<file path="src/rtl/cc_handshake_rx_pkg.sv">
// Shared definitions for the toggle-handshake receiver: FSM encodings and a width helper.
package cc_handshake_rx_pkg;

  typedef enum logic [1:0] {
    ST_IDLE = 2'd0,
    ST_WAIT = 2'd1,
    ST_HOLD = 2'd2
  } state_e;

  // Ceiling log2; clog2(1) is 0, so callers clamp to at least one bit.
  function automatic int clog2(input int value);
    int w;
    w = 0;
    while ((1 << w) < value) w++;
    return w;
  endfunction

endpackage

</file>
<file path="src/rtl/cc_toggle_detect.sv">
// Request-toggle edge detector: remembers the last accepted toggle level and flags a change.
// change is combinational and gated by en; pending reports any difference regardless of en.
module cc_toggle_detect (
  input  logic clk,
  input  logic rst,
  input  logic en,
  input  logic req_tgl,
  output logic change,
  output logic pending
);

  logic req_prev_q;
  logic req_prev_d;

  assign pending = (req_tgl != req_prev_q);
  assign change  = en & pending;

  always_comb begin
    req_prev_d = req_prev_q;
    if (change) req_prev_d = req_tgl;
  end

  always_ff @(posedge clk) begin
    if (rst) req_prev_q <= 1'b0;
    else     req_prev_q <= req_prev_d;
  end

endmodule

</file>
<file path="src/rtl/cc_handshake_rx.sv">
// Destination side of the two-phase toggle handshake: capture word, hold on valid/ready, return ack toggle.
// out_valid rises 1+SETTLE cycles after a detected toggle; word is held (and ack withheld) until out_ready.
module cc_handshake_rx
  import cc_handshake_rx_pkg::*;
#(
  parameter int WIDTH  = 8,
  parameter int SETTLE = 0,
  parameter int CNT_W  = 16
) (
  input  logic             clk,
  input  logic             rst,
  input  logic             req_tgl,
  input  logic [WIDTH-1:0] data_in,
  output logic [WIDTH-1:0] out_data,
  output logic             out_valid,
  input  logic             out_ready,
  output logic             ack_tgl,
  output logic             busy,
  output logic             err,
  output logic [CNT_W-1:0] xfer_count
);

  localparam int SCNT_RAW = clog2(SETTLE + 1);
  localparam int SCNT_W   = (SCNT_RAW < 1) ? 1 : SCNT_RAW;

  state_e             state_q, state_d;
  logic [WIDTH-1:0]   data_q, data_d;
  logic               valid_q, valid_d;
  logic               ack_q, ack_d;
  logic               err_q, err_d;
  logic [CNT_W-1:0]   xfer_q, xfer_d;
  logic [SCNT_W-1:0]  settle_q, settle_d;

  logic tog_change;
  logic tog_pending;

  cc_toggle_detect u_toggle_detect (
    .clk     (clk),
    .rst     (rst),
    .en      (state_q == ST_IDLE),
    .req_tgl (req_tgl),
    .change  (tog_change),
    .pending (tog_pending)
  );

  always_comb begin
    state_d  = state_q;
    data_d   = data_q;
    valid_d  = valid_q;
    ack_d    = ack_q;
    xfer_d   = xfer_q;
    settle_d = settle_q;
    // A toggle while a word is in flight means the sender did not wait for ack.
    err_d    = err_q | (tog_pending & (state_q != ST_IDLE));

    case (state_q)
      ST_IDLE: begin
        if (tog_change) begin
          if (SETTLE == 0) begin
            data_d  = data_in;
            valid_d = 1'b1;
            state_d = ST_HOLD;
          end else begin
            settle_d = SCNT_W'(SETTLE - 1);
            state_d  = ST_WAIT;
          end
        end
      end
      ST_WAIT: begin
        if (settle_q == '0) begin
          data_d  = data_in;
          valid_d = 1'b1;
          state_d = ST_HOLD;
        end else begin
          settle_d = settle_q - SCNT_W'(1);
        end
      end
      ST_HOLD: begin
        if (valid_q && out_ready) begin
          valid_d = 1'b0;
          ack_d   = ~ack_q;
          xfer_d  = xfer_q + CNT_W'(1);
          state_d = ST_IDLE;
        end
      end
      default: state_d = ST_IDLE;
    endcase
  end

  always_ff @(posedge clk) begin
    if (rst) begin
      state_q  <= ST_IDLE;
      data_q   <= '0;
      valid_q  <= 1'b0;
      ack_q    <= 1'b0;
      err_q    <= 1'b0;
      xfer_q   <= '0;
      settle_q <= '0;
    end else begin
      state_q  <= state_d;
      data_q   <= data_d;
      valid_q  <= valid_d;
      ack_q    <= ack_d;
      err_q    <= err_d;
      xfer_q   <= xfer_d;
      settle_q <= settle_d;
    end
  end

  assign out_data   = data_q;
  assign out_valid  = valid_q;
  assign ack_tgl    = ack_q;
  assign busy       = (state_q != ST_IDLE);
  assign err        = err_q;
  assign xfer_count = xfer_q;

endmodule
</file>
<file path="config.mk">
export PLATFORM = asap7
export DESIGN_NAME = cc_handshake_rx
export DESIGN_NICKNAME = d
export VERILOG_FILES = /design/src/rtl/cc_handshake_rx_pkg.sv /design/src/rtl/cc_toggle_detect.sv /design/src/rtl/cc_handshake_rx.sv
export SDC_FILE = /design/constraint.sdc
export NUM_CORES = 1
export LEC_CHECK = 0
export ABC_CLOCK_PERIOD_IN_PS = 210
export BUFFER_PORTS_ARGS = -buffer_cell BUFx2_ASAP7_75t_R
export CORE_ASPECT_RATIO = 2
export CORE_MARGIN = 1
export CORE_UTILIZATION = 35
export CORNER = BC
export DETAILED_ROUTE_END_ITERATION = 8
export HOLD_SLACK_MARGIN = 3.0
export PLACE_DENSITY_LB_ADDON = 0.25
export SETUP_SLACK_MARGIN = 10.0
export SLEW_MARGIN = 30
export SYNTH_ARGS = -nofsm -noshare
export SYNTH_HDL_FRONTEND = slang
export SYNTH_SLANG_ARGS = --single-unit
</file>
<file path="constraint.sdc">
# times in ps, capacitances in fF
create_clock -name clk -period 210 [get_ports clk]
set_clock_uncertainty 20 [all_clocks]
set_input_delay 31.5 -clock clk [delete_from_list [all_inputs] [get_ports clk]]
set_output_delay 31.5 -clock clk [all_outputs]
set_load 2 [all_outputs]
</file>
<file path="asap7_excerpts/config.mk">
# Some lines of asap7/config.mk
# The design's config.mk overrides what is set with ?=.
export DONT_USE_CELLS          = *x1p*_ASAP7* *xp*_ASAP7*
export DONT_USE_CELLS          += SDF* ICG*
export IO_PLACER_H             ?= M4
export IO_PLACER_V             ?= M5
export MIN_ROUTING_LAYER       ?= M2
export MIN_CLK_ROUTING_LAYER   ?= M4
export MAX_ROUTING_LAYER       ?= M7
</file>
<file path="asap7_excerpts/tech.lef">
# Some lines of asap7/lef/asap7_tech_1x_201209.lef
LAYER M1
  TYPE ROUTING ;
  DIRECTION VERTICAL ;
  PITCH 0.036 ;
  WIDTH 0.018 ;
END M1
LAYER M2
  TYPE ROUTING ;
  DIRECTION HORIZONTAL ;
  WIDTH 0.018 ;
  PITCH 0.045 0.036 ;
END M2
LAYER M3
  TYPE ROUTING ;
  DIRECTION VERTICAL ;
  PITCH 0.036 ;
  WIDTH 0.018 ;
END M3
LAYER M4
  TYPE ROUTING ;
  DIRECTION HORIZONTAL ;
  PITCH 0.048 ;
  WIDTH 0.024 ;
END M4
LAYER M5
  TYPE ROUTING ;
  DIRECTION VERTICAL ;
  PITCH 0.048 ;
  WIDTH 0.024 ;
END M5
LAYER M6
  TYPE ROUTING ;
  DIRECTION HORIZONTAL ;
  PITCH 0.064 ;
  WIDTH 0.032 ;
END M6
LAYER M7
  TYPE ROUTING ;
  DIRECTION VERTICAL ;
  PITCH 0.064 ;
  WIDTH 0.032 ;
  TYPE ROUTING ;
  DIRECTION VERTICAL ;
END M7
# Some lines of asap7/lef/asap7sc7p5t_28_R_1x_220121a.lef
SITE asap7sc7p5t
  CLASS CORE ;
  SIZE 0.054 BY 0.270 ;
END asap7sc7p5t
</file>
<file path="asap7_excerpts/setRC.tcl">
# Some lines of asap7/setRC.tcl
# kohm/um and fF/um, for estimates until the routed wires are extracted.
set_layer_rc -layer M2 -resistance 4.62311E-02 -capacitance 1.84542E-01
set_layer_rc -layer M3 -resistance 3.63251E-02 -capacitance 1.53955E-01
set_layer_rc -layer M4 -resistance 2.03083E-02 -capacitance 1.89434E-01
set_layer_rc -layer M5 -resistance 1.93005E-02 -capacitance 1.71593E-01
set_layer_rc -layer M6 -resistance 1.18619E-02 -capacitance 1.76146E-01
set_layer_rc -layer M7 -resistance 1.25311E-02 -capacitance 1.47030E-01
set_wire_rc -signal -resistance 3.23151E-02 -capacitance 1.73323E-01
set_wire_rc -clock -resistance 5.13971E-02 -capacitance 1.44549E-01
</file>
<file path="asap7_excerpts/cells.lib">
/* Parts of the Liberty data used for synthesis and timing (excerpt, values as in the source). It
   holds, for a selection of cell families, the type with the most total area after synthesis of run
   1. Some cells of the worst setup path after synthesis of run 1 are included. Delay tables are
   given for some arcs of that path, cut to the rows and columns near its slews and loads. All files
   have the units and conditions of the first. Other cells, attributes and tables are omitted. */
/* asap7/lib/NLDM/asap7sc7p5t_AO_RVT_FF_nldm_211120.lib.gz */
library (asap7sc7p5t_AO_RVT_FF_nldm_211120) {
  delay_model : table_lookup;
  capacitive_load_unit (1,ff);
  leakage_power_unit : "1pW";
  time_unit : "1ps";
  voltage_unit : "1V";
  nom_temperature : 0;
  nom_voltage : 0.77;
  operating_conditions (PVT_0P77V_0C) {
    process : 1;
    temperature : 0;
    voltage : 0.77;
  }
  cell (AO21x1_ASAP7_75t_R) {
    area : 0.08748;
    leakage_power () {
      value : 82.0151;
    }
    pin (Y) {
      direction : output;
      function : "(A1 * A2) + (B)";
      max_capacitance : 46.08;
    }
    pin (A1) {
      direction : input;
      capacitance : 0.620008;
    }
    pin (A2) {
      direction : input;
      capacitance : 0.634173;
    }
    pin (B) {
      direction : input;
      capacitance : 0.634463;
    }
  }
}
/* asap7/lib/NLDM/asap7sc7p5t_INVBUF_RVT_FF_nldm_220122.lib.gz */
library (asap7sc7p5t_INVBUF_RVT_FF_nldm_211120) {
  lu_table_template (delay_template_7x7_x1) {
    variable_1 : input_net_transition;
    variable_2 : total_output_net_capacitance;
  }
  cell (BUFx6f_ASAP7_75t_R) {
    area : 0.1458;
    pin (Y) {
      direction : output;
      function : "A";
      max_capacitance : 184.32;
      timing () {
        related_pin : "A";
        timing_sense : positive_unate;
        timing_type : combinational;
        cell_fall (delay_template_7x7_x1) {
          index_1 ("10, 20");
          index_2 ("5.76, 11.52");
          values ( \
            "14.9841, 17.745", \
            "18.0847, 20.795" \
          );
        }
      }
    }
    pin (A) {
      direction : input;
      capacitance : 1.33316;
    }
  }
  cell (INVx1_ASAP7_75t_R) {
    area : 0.04374;
    leakage_power () {
      value : 32.6162;
    }
    pin (Y) {
      direction : output;
      function : "!A";
      max_capacitance : 46.08;
    }
    pin (A) {
      direction : input;
      capacitance : 0.683716;
    }
  }
}
/* asap7/lib/NLDM/asap7sc7p5t_OA_RVT_FF_nldm_211120.lib.gz */
library (asap7sc7p5t_OA_RVT_FF_nldm_211120) {
  cell (OA211x2_ASAP7_75t_R) {
    area : 0.11664;
    leakage_power () {
      value : 109.87;
    }
    pin (Y) {
      direction : output;
      function : "(A1 * B * C) + (A2 * B * C)";
      max_capacitance : 92.16;
    }
    pin (A1) {
      direction : input;
      capacitance : 0.541166;
    }
    pin (A2) {
      direction : input;
      capacitance : 0.570419;
    }
    pin (B) {
      direction : input;
      capacitance : 0.437017;
    }
    pin (C) {
      direction : input;
      capacitance : 0.447261;
    }
  }
}
/* asap7/lib/NLDM/asap7sc7p5t_SIMPLE_RVT_FF_nldm_211120.lib.gz */
library (asap7sc7p5t_SIMPLE_RVT_FF_nldm_250407) {
  lu_table_template (delay_template_7x7) {
    variable_1 : input_net_transition;
    variable_2 : total_output_net_capacitance;
  }
  cell (NAND2x2_ASAP7_75t_R) {
    area : 0.1458;
    pin (Y) {
      direction : output;
      function : "(!A) + (!B)";
      max_capacitance : 92.16;
      timing () {
        related_pin : "B";
        timing_sense : negative_unate;
        timing_type : combinational;
        cell_rise (delay_template_7x7) {
          index_1 ("10, 20, 40");
          index_2 ("1.44, 2.88");
          values ( \
            "7.92297, 10.0419", \
            "10.1703, 12.9648", \
            "13.4707, 17.103" \
          );
        }
      }
    }
    pin (A) {
      direction : input;
      capacitance : 2.09909;
    }
    pin (B) {
      direction : input;
      capacitance : 2.22176;
    }
  }
  cell (OR4x2_ASAP7_75t_R) {
    area : 0.11664;
    pin (Y) {
      direction : output;
      function : "(A) + (B) + (C) + (D)";
      max_capacitance : 92.16;
      timing () {
        related_pin : "D";
        timing_sense : positive_unate;
        timing_type : combinational;
        cell_fall (delay_template_7x7) {
          index_1 ("5, 10, 20, 40, 80");
          index_2 ("1.44, 2.88, 5.76");
          values ( \
            "31.6042, 34.883, 40.1276", \
            "32.4115, 35.6892, 40.9294", \
            "33.878, 37.1541, 42.398", \
            "36.5125, 39.7872, 45.0362", \
            "40.348, 43.728, 49.1391" \
          );
        }
      }
    }
    pin (A) {
      direction : input;
      capacitance : 0.656953;
    }
    pin (B) {
      direction : input;
      capacitance : 0.61397;
    }
    pin (C) {
      direction : input;
      capacitance : 0.611683;
    }
    pin (D) {
      direction : input;
      capacitance : 0.629715;
    }
  }
  cell (XNOR2x2_ASAP7_75t_R) {
    area : 0.16038;
    cell_leakage_power : 154.365;
    leakage_power () {
      value : 154.365;
    }
    pin (Y) {
      direction : output;
      function : "(A * B) + (!A * !B)";
      max_capacitance : 92.16;
    }
    pin (A) {
      direction : input;
      capacitance : 1.08224;
    }
    pin (B) {
      direction : input;
      capacitance : 1.01434;
    }
  }
}
/* asap7/lib/NLDM/asap7sc7p5t_SEQ_RVT_FF_nldm_220123.lib */
library (asap7sc7p5t_SEQ_RVT_FF_nldm_220123) {
  lu_table_template (delay_template_7x7) {
    variable_1 : input_net_transition;
    variable_2 : total_output_net_capacitance;
  }
  cell (DFFHQNx1_ASAP7_75t_R) {
    area : 0.2916;
    leakage_power () {
      value : 150.698;
    }
    pin (QN) {
      direction : output;
      function : "IQN";
      max_capacitance : 46.08;
      timing () {
        related_pin : "CLK";
        timing_sense : non_unate;
        timing_type : rising_edge;
        cell_fall (delay_template_7x7) {
          index_1 ("5, 10");
          index_2 ("2.88, 5.76, 11.52");
          values ( \
            "41.5655, 50.4255, 65.2031", \
            "43.095, 51.954, 66.7169" \
          );
        }
      }
    }
    pin (CLK) {
      direction : input;
      capacitance : 0.52201;
    }
    pin (D) {
      direction : input;
      capacitance : 0.62135;
    }
    ff (IQN,IQNN) {
      clocked_on : "CLK";
      next_state : "!D";
    }
  }
}
</file>
-- Word level (Yosys, flattened, before mapping)
Index checks and enable logic that the tools add are counted.
- logic and storage cells: 41
- register bits after elaboration: 31
- reductions and logical operators: 9
- bitwise operators: 4
- add/sub/neg operators: 2
- eq/ne operators: 6
- multiplexer cells: 12
- operator list (cell ; number):
    adder 16 x 1 -> 16 bit (second input constant) ; 1
    2-to-1 mux 8 bit ; 2
    one-hot mux 8 bit (2 select lines) ; 1
    2-to-1 mux 2 bit ; 3
    inequality test 2 bit (second input constant) ; 3
    one-hot mux 2 bit (3 select lines) ; 1
    AND reduction 3 bit ; 2
    2-to-1 mux 1 bit ; 4
    AND reduction 4 bit ; 1
    nonzero test 2 bit ; 2
    one-hot mux 1 bit (3 select lines) ; 1
    nonzero test 3 bit ; 1
    bitwise AND 1 bit ; 2
    == test 2 x 1 -> 1 bit (second input constant) ; 1
    == test 2 bit (second input constant) ; 1
    zero test 2 bit ; 1
    AND reduction 2 bit ; 1
    logical AND 1 bit ; 1
    inequality test 1 bit ; 1
    NOT 1 bit ; 1
    bitwise OR 1 bit ; 1
    subtractor 1 bit (second input constant) ; 1

-- Longest topological paths before layout
Gate-level depths: netlist of run 1.
- depth in word-level cells: 4
- gate-level depth with buffers: 5
- gate-level depth less buffers: 4

-- Cells and area by module
A second synthesis of run 1 with hierarchy kept.
- cells, all modules: 144
- area total of the unflattened synthesis: 18.881 um^2
- modules (own cells, without submodules) (module ; area each (um^2) ; cells each ; instances):
    cc_handshake_rx ; 17.977 ; 138 ; 1
    cc_toggle_detect ; 0.904 ; 6 ; 1

-- Least setup slack after synthesis of run 1
Ideal clock, no wire load.
- kind: flip-flop to flip-flop
- from: register xfer_q[0] (netlist: xfer_count[0])
- to: register xfer_q[10] (netlist: xfer_count[10])
- path slack: 2.1 ps
- cell stages (with the launch flop): 6
- arrival: 172.6 ps
- period minus slack after synthesis: 207.9 ps
- library setup time: 15.4 ps
- cells stage by stage: DFFHQNx1 -> OR4x2 -> OR5x1 -> BUFx6f -> OR4x2 -> NAND2x2
- word-level cells in the longest chain between the ends: 1
- ends and longest elaborated chain (what ; RTL line ; RTL):
    start, declared ; cc_handshake_rx.sv:31 ; logic [CNT_W-1:0] xfer_q, xfer_d;
    start signal, assigned ; cc_handshake_rx.sv:105 ; xfer_q <= xfer_d;
    adder 16 x 1 -> 16 bit ; cc_handshake_rx.sv:82 ; xfer_d = xfer_q + CNT_W'(1);
Every way passes these cells.
A chain may end at the register's enable or synchronous reset.

-- Worst setup path in the final report of run 1
- from: register xfer_q[2] (netlist: xfer_count[2])
- to: register xfer_q[13] (netlist: xfer_count[13])
The elaborated chain is that of the path after synthesis.

-- The excerpt's cells in the synthesized netlist of run 1
- cells by type (cell ; number ; area of all instances (um^2)):
    DFFHQNx1 ; 28 ; 8.165
    INVx1 ; 29 ; 1.268
    OA211x2 ; 10 ; 1.166
    XNOR2x2 ; 7 ; 1.123
    AO21x1 ; 10 ; 0.875
    OR4x2 ; 6 ; 0.700
    NAND2x2 ; 2 ; 0.292
    BUFx6f ; 1 ; 0.146
    other types (14) ; 53 ; 5.103
    total ; 146 ; 18.837

-- Cell delays on the worst setup path before layout of run 1
Ideal clock, no wire load.
- kind: flip-flop to flip-flop
- launch clock arrival: 0.0 ps
- arc by arc (cell ; pins ; edges ; input slew (ps) ; load (fF) ; arc delay (ps)):
    DFFHQNx1 ; CLK->QN ; rise->fall ; 0.0 ; 3.01 ; 40.4
    OR4x2 ; D->Y ; fall->fall ; 25.3 ; 2.93 ; 37.9
    OR5x1 ; D->Y ; fall->fall ; 16.1 ; 1.33 ; 35.7
    BUFx6f ; A->Y ; fall->fall ; 14.7 ; 6.86 ; 17.0
    OR4x2 ; D->Y ; fall->fall ; 9.4 ; 2.22 ; 34.1
    NAND2x2 ; B->Y ; fall->rise ; 14.1 ; 0.62 ; 7.5
- arrival: 172.6 ps
- data required time: 174.6 ps
- path slack: 2.1 ps

==> results of run 1 <==
-- logic make-up (layout without fill, tap and decap cells) --
group | count (synthesis) | after routing | share of synthesized area
flops | 28 | 28 | 0.433
compound gates | 30 | 30 | 0.170
buf+inv | 37 | 109 | 0.102
xor+xnor | 7 | 7 | 0.0596
simple gates | 44 | 44 | 0.235
-- per-stage QoR --
step	power, mW	setup WS [ps]	instance area, um2	util	instances
5_1_grt	0.430	8.24	26.6	0.505	294
4_1_cts	0.420	10.1	26.4	0.502	292
3_5_place_dp	0.323	3.12	24.3	0.463	265
2_1_floorplan	0.299	5.04	18.8	-	146
6_report	0.416	13.2	26.6	0.505	294
3_3_place_gp	0.323	4.89	24.3	0.463	265
-- state kept, by name (all words and copies together) (netlist names) --
register / count
ack_tgl: 1
xfer_count: 16
err: 1
u_toggle_detect.req_prev_q: 1
out_data: 8
out_valid: 1
-- worst max-delay path: cells and delay by family (launching register included) --
kind             cells  cell delay, ps
DFF                  1              43
and+or+nand+nor      4             124
-- routing by layer --
layer  global-route usage  vias up
M6                      0        0
M3                  0.101       56
M1                      -      625
M4                 0.0252       21
M2                  0.104      730
M7                      0        -
M5                 0.0199        0
-- power by group through the flow --
stage | clock network, mW | logic (mW) | registers [mW]
final | 0.0919 | 0.0977 | 0.226
after global routing | 0.0994 | 0.103 | 0.227
after CTS | 0.0949 | 0.0990 | 0.226
after detailed placement | 0 | 0.0893 | 0.234
after global placement | 0 | 0.0889 | 0.234
after floorplan | 0 | 0.0666 | 0.232
-- Yosys cell counts --
cell type,number
XNOR2x2,7
OAI21x1,9
OR4x2,6
OR3x4,1
INVx1,29
OR4x1,2
BUFx6f,1
OR2x4,1
AO21x1,10
NAND2x2,2
OA21x2,1
OR2x2,2
NOR2x1,3
DFFHQNx1,28
OR5x1,4
AND3x1,7
OA211x2,10
NAND2x1,3
BUFx2,7
OR3x1,4
AND2x2,8
NOR3x1,1
-- cell type report --
| cell class | count | share of cell area |
|---|---|---|
| tap | 76 | 0.0833 |
| clock buffer | 4 | 0.0126 |
| inverter | 29 | 0.0477 |
| sequential | 28 | 0.308 |
| timing repair buffer | 76 | 0.219 |
| multi-input combinational | 81 | 0.329 |
-- repair_timing --
item	4_1_cts	5_1_grt
endpoints found under the hold margin	13	0
gates resized for setup	1	1
hold buffers	21	0
setup endpoints to repair	4	7
setup buffers	2	2
pin swaps	0	4
-- worst paths after layout --
| check | startpoint | to | slack, ps |
|---|---|---|---|
| worst max-delay path | xfer_count[2] | xfer_count[13] | 13 |
| worst min-delay path | req_tgl | u_toggle_detect.req_prev_q | 5 |
| worst max register to register | xfer_count[2] | xfer_count[13] | 13 |
| worst min register to register | xfer_count[15] | xfer_count[15] | 30 |
==> metrics.csv, run 1 <==
metric,value,unit
crit_path_max_fanout,7,
synth_seq_cells,28,
die_h,12.4,um
crit_slowest_cell,OR5x2,
grt_max_degree,17,
swShare,0.267,
clockPowerShare,0.221,
finalSetupViolCount,0,
avgViaCountPerCell,4.87,
worst_pin_slew,47.0,ps
wl_m2,139,um
ys_warn_count,1,
fin_crit_sh,0.937,
outcome,"finished, final reports clean",
die_w,7.19,um
synth_top_area_frac,0.433,
crit_required,220,ps
internal_power,0.305,mW
grt_pass1_vias,1501,
numPortBuffers,39,
rsz0062_at_grt,true,
multi_input_area,8.76,um2
timing.critical_path.mode_cell,OR4x2,
postSynthAreaPerCell,0.129,um2
diodes,0,
path_clk_slew,34,ps
vdd_ir_drop_max,5.96,mV
tns,0,ps
worstSkewPairLatency,38,ps
fmax,5080,MHz
routed_wl,356,um
crit_path_max_incr_delay,49,ps
layout_commonest_cell,BUFx2,
place_congestion,0.509,
grt_usage,0.0510,
max_cap_viol_count,0,
worstSetupEndpointType,flip-flop,
reg2reg_depth,4,
routed.top_layer,M5,
final_cell_mix,"63 x BUFx2, 29 x INVx1, 27 x DFFHQNx1",
path_cells,"OR4x2, OR5x2, OR4x2, NAND2x2",
drtPass1Iterations,2,
post_synth_num_cell_types,22,
drt_iter0_drc,25,
pin_count,40,
regArea,8.18,um2
net-switching-power,0.111,mW
max-slew-margin-rel,0.853,
synthesis.nets,158,
start_util,0.358,
ctsHtreeMaxLevel,1,
hold_violations,0,
syn_inst,146,
drc_errors,0,
die_area,88.9,um2
via_count,1432,
cts_buffers,3,
hold_path.class,primary input to flip-flop,
grt_pass1_wl,597,um
detail-route-antenna-nets,0,
num_rows,38,
cts_tree,built,
dr_wl_m4,29,um
p_comb_frac,0.235,
p_per_area,15600,nW/um2
hold_slack,4.67,ps
drv_slew,0,
ys_seq_area_frac,0.433,
cts_sinks,28,
routed-wl-m3,172,um
power.leakage,17.1,nW
worstPathArrival,207,ps
area_delta_synth_final,41.2,%
grt_remaining_overflow,0,
pwr-share-seq,0.544,
wl_per_cell,1.21,um
drive_gt1_frac,0.550,
fin_nets,231,
cts_root_buf,BUFx2,
min_period,197,ps
whs_path_depth,3,
synth_top_cells_by_area,"DFFHQNx1 43%, INVx1 6.7%, OA211x2 6.2%",
start_kind,flip-flop,
synth_area,18.8,um2
hpwl,273,um
fill_cells,293,
design.core.area,52.6,um2
critPathKind,flip-flop to flip-flop,
yosysTopAreaCell,DFFHQNx1,
cts_buffer_depth,2,
Power figures use the tool's default switching activity.
==> run 2, diff against run 1 <==
--- a/config.mk
+++ b/config.mk
@@ -9,7 +9,7 @@
 export BUFFER_PORTS_ARGS = -buffer_cell BUFx2_ASAP7_75t_R
 export CORE_ASPECT_RATIO = 2
 export CORE_MARGIN = 1
-export CORE_UTILIZATION = 35
+export CORE_UTILIZATION = 25
 export CORNER = BC
 export DETAILED_ROUTE_END_ITERATION = 8
 export HOLD_SLACK_MARGIN = 3.0
==> metrics.csv, run 2 (synthesis gave the netlist of run 1 again) <==
metric,value,unit
pin_count,40,
regArea,8.16,um2
max-slew-margin-rel,0.819,
drc_errors,0,
wl_per_cell,1.32,um
hold_violations,0,
wl_m2,142,um
routed-wl-m3,215,um
grt_max_degree,17,
die_h,14.3,um
critPathLaunch,xfer_count[5],
min_period,194,ps
r2r_slack,16,ps
largest_reg_flops,16,
final_cell_mix,"61 x BUFx2, 28 x INVx1, 28 x DFFHQNx1",
place_congestion,0.510,
max_cap_viol_count,0,
outcome,"finished, final reports clean",
fin_nets,232,
layout_commonest_cell,BUFx2,
ctsHtreeMaxLevel,1,
critPathKind,flip-flop to flip-flop,
crit_path_max_fanout,8,
die_w,8.14,um
routed_wl,407,um
fill_cells,392,
hold_path.class,primary input to flip-flop,
drt_iter0_drc,6,
p_per_area,16100,nW/um2
drtPass1Iterations,2,
cts_sinks,28,
worstPathArrival,207,ps
grt_pass1_vias,1516,
cts_buffer_depth,2,
numPortBuffers,39,
design.core.area,74.1,um2
avgViaCountPerCell,4.71,
multi_input_area,8.76,um2
fin_crit_sh,0.923,
drv_slew,0,
area_delta_synth_final,44.2,%
power.leakage,17.2,nW
tns,0,ps
worst_pin_slew,58.0,ps
reg2reg_depth,4,
dr_wl_m4,27,um
fmax,5160,MHz
rsz0062_at_grt,false,
via_count,1455,
start_kind,flip-flop,
grt_pass1_wl,672,um
crit_required,224,ps
grt_remaining_overflow,0,
worstSkewPairLatency,42,ps
path_clk_slew,23,ps
worstReg2RegEnd,xfer_count[11],
final_util,0.366,
drive_gt1_frac,0.553,
grt_usage,0.0456,
num_rows,45,
cts_tree,built,
detail-route-antenna-nets,0,
diodes,0,
cts_buffers,3,
cts_root_buf,BUFx4,
endpoint,xfer_count[11],
start_util,0.254,
hpwl,315,um
finalSetupViolCount,0,
die_area,116,um2
worstSetupEndpointType,flip-flop,
regToRegStartpoint,xfer_count[5],
vdd_ir_drop_max,3.40,mV
[run 2: cell types whose count changed in the layout (fill, tap and decap cells not counted), sizes merged]
cell	previous run	this run
BUF	80	81
[run 2: worst min path at each step]
| stage | startpoint | to | slack, ps | cells past startpoint |
|---|---|---|---|---|
| finish | rst | xfer_count[13] | 4 | 4 |
| global route | rst | xfer_count[13] | 4 | 4 |
| CTS | rst | xfer_count[13] | 3 | 4 |
| detailed placement | xfer_count[15] | xfer_count[15] | 28 | 2 |
| global placement | xfer_count[15] | xfer_count[15] | 28 | 2 |
| floorplan | out_ready | out_valid | 21 | 2 |
[run 2: cell type report]
type	count	share of cell area
clock buffer	4	0.0156
inverter	29	0.0472
multi-input combinational	81	0.323
sequential	28	0.301
tap	90	0.0966
timing repair buffer	77	0.217
[run 2: critical path: stages (launching register included)]
cell and delay [ps]:
DFFHQNx1 42, OR3x1 25, OR5x2 51, OR5x1 38, OAI21x1 7
[run 2: power by group]
group          internal, mW  total (mW)  switching [mW]
Clock                0.0462       0.109          0.0629
Sequential            0.219       0.224         0.00494
Combinational        0.0560       0.103          0.0468
Total                 0.321       0.436           0.115
[run 2: stage by stage]
step / setup slack [ps] / total power, mW / area, um2 / hold WS [ps] / cells
after floorplan: 5.04 / 0.299 / 18.8 / 20.7 / 146
after global placement: 6.05 / 0.325 / 25.0 / 27.9 / 282
after detailed placement: 5.69 / 0.325 / 25.0 / 28.3 / 282
after CTS: 10.1 / 0.438 / 27.1 / 3.07 / 308
after global routing: 11.5 / 0.450 / 27.2 / 4.19 / 309
final: 16.2 / 0.436 / 27.2 / 3.76 / 309
[run 2: metal layers]
layer  global-route usage  vias to the layer above  part of all wire
M7                      0                        -                 0
M6                      0                        0                 0
M5                 0.0219                        0             0.052
M4                 0.0139                       24             0.066
M3                  0.101                       68              0.53
M2                 0.0830                      736              0.35
M1                      -                      627                 -
[run 2: repair_timing]
| action | CTS | global route |
|---|---|---|
| setup buffers | 0 | 1 |
| endpoints found under the hold margin | 13 | 0 |
| endpoints found under the setup margin | 2 | 3 |
| hold buffers | 22 | 0 |
| resized for setup | 1 | 1 |
| pin swaps | 0 | 1 |
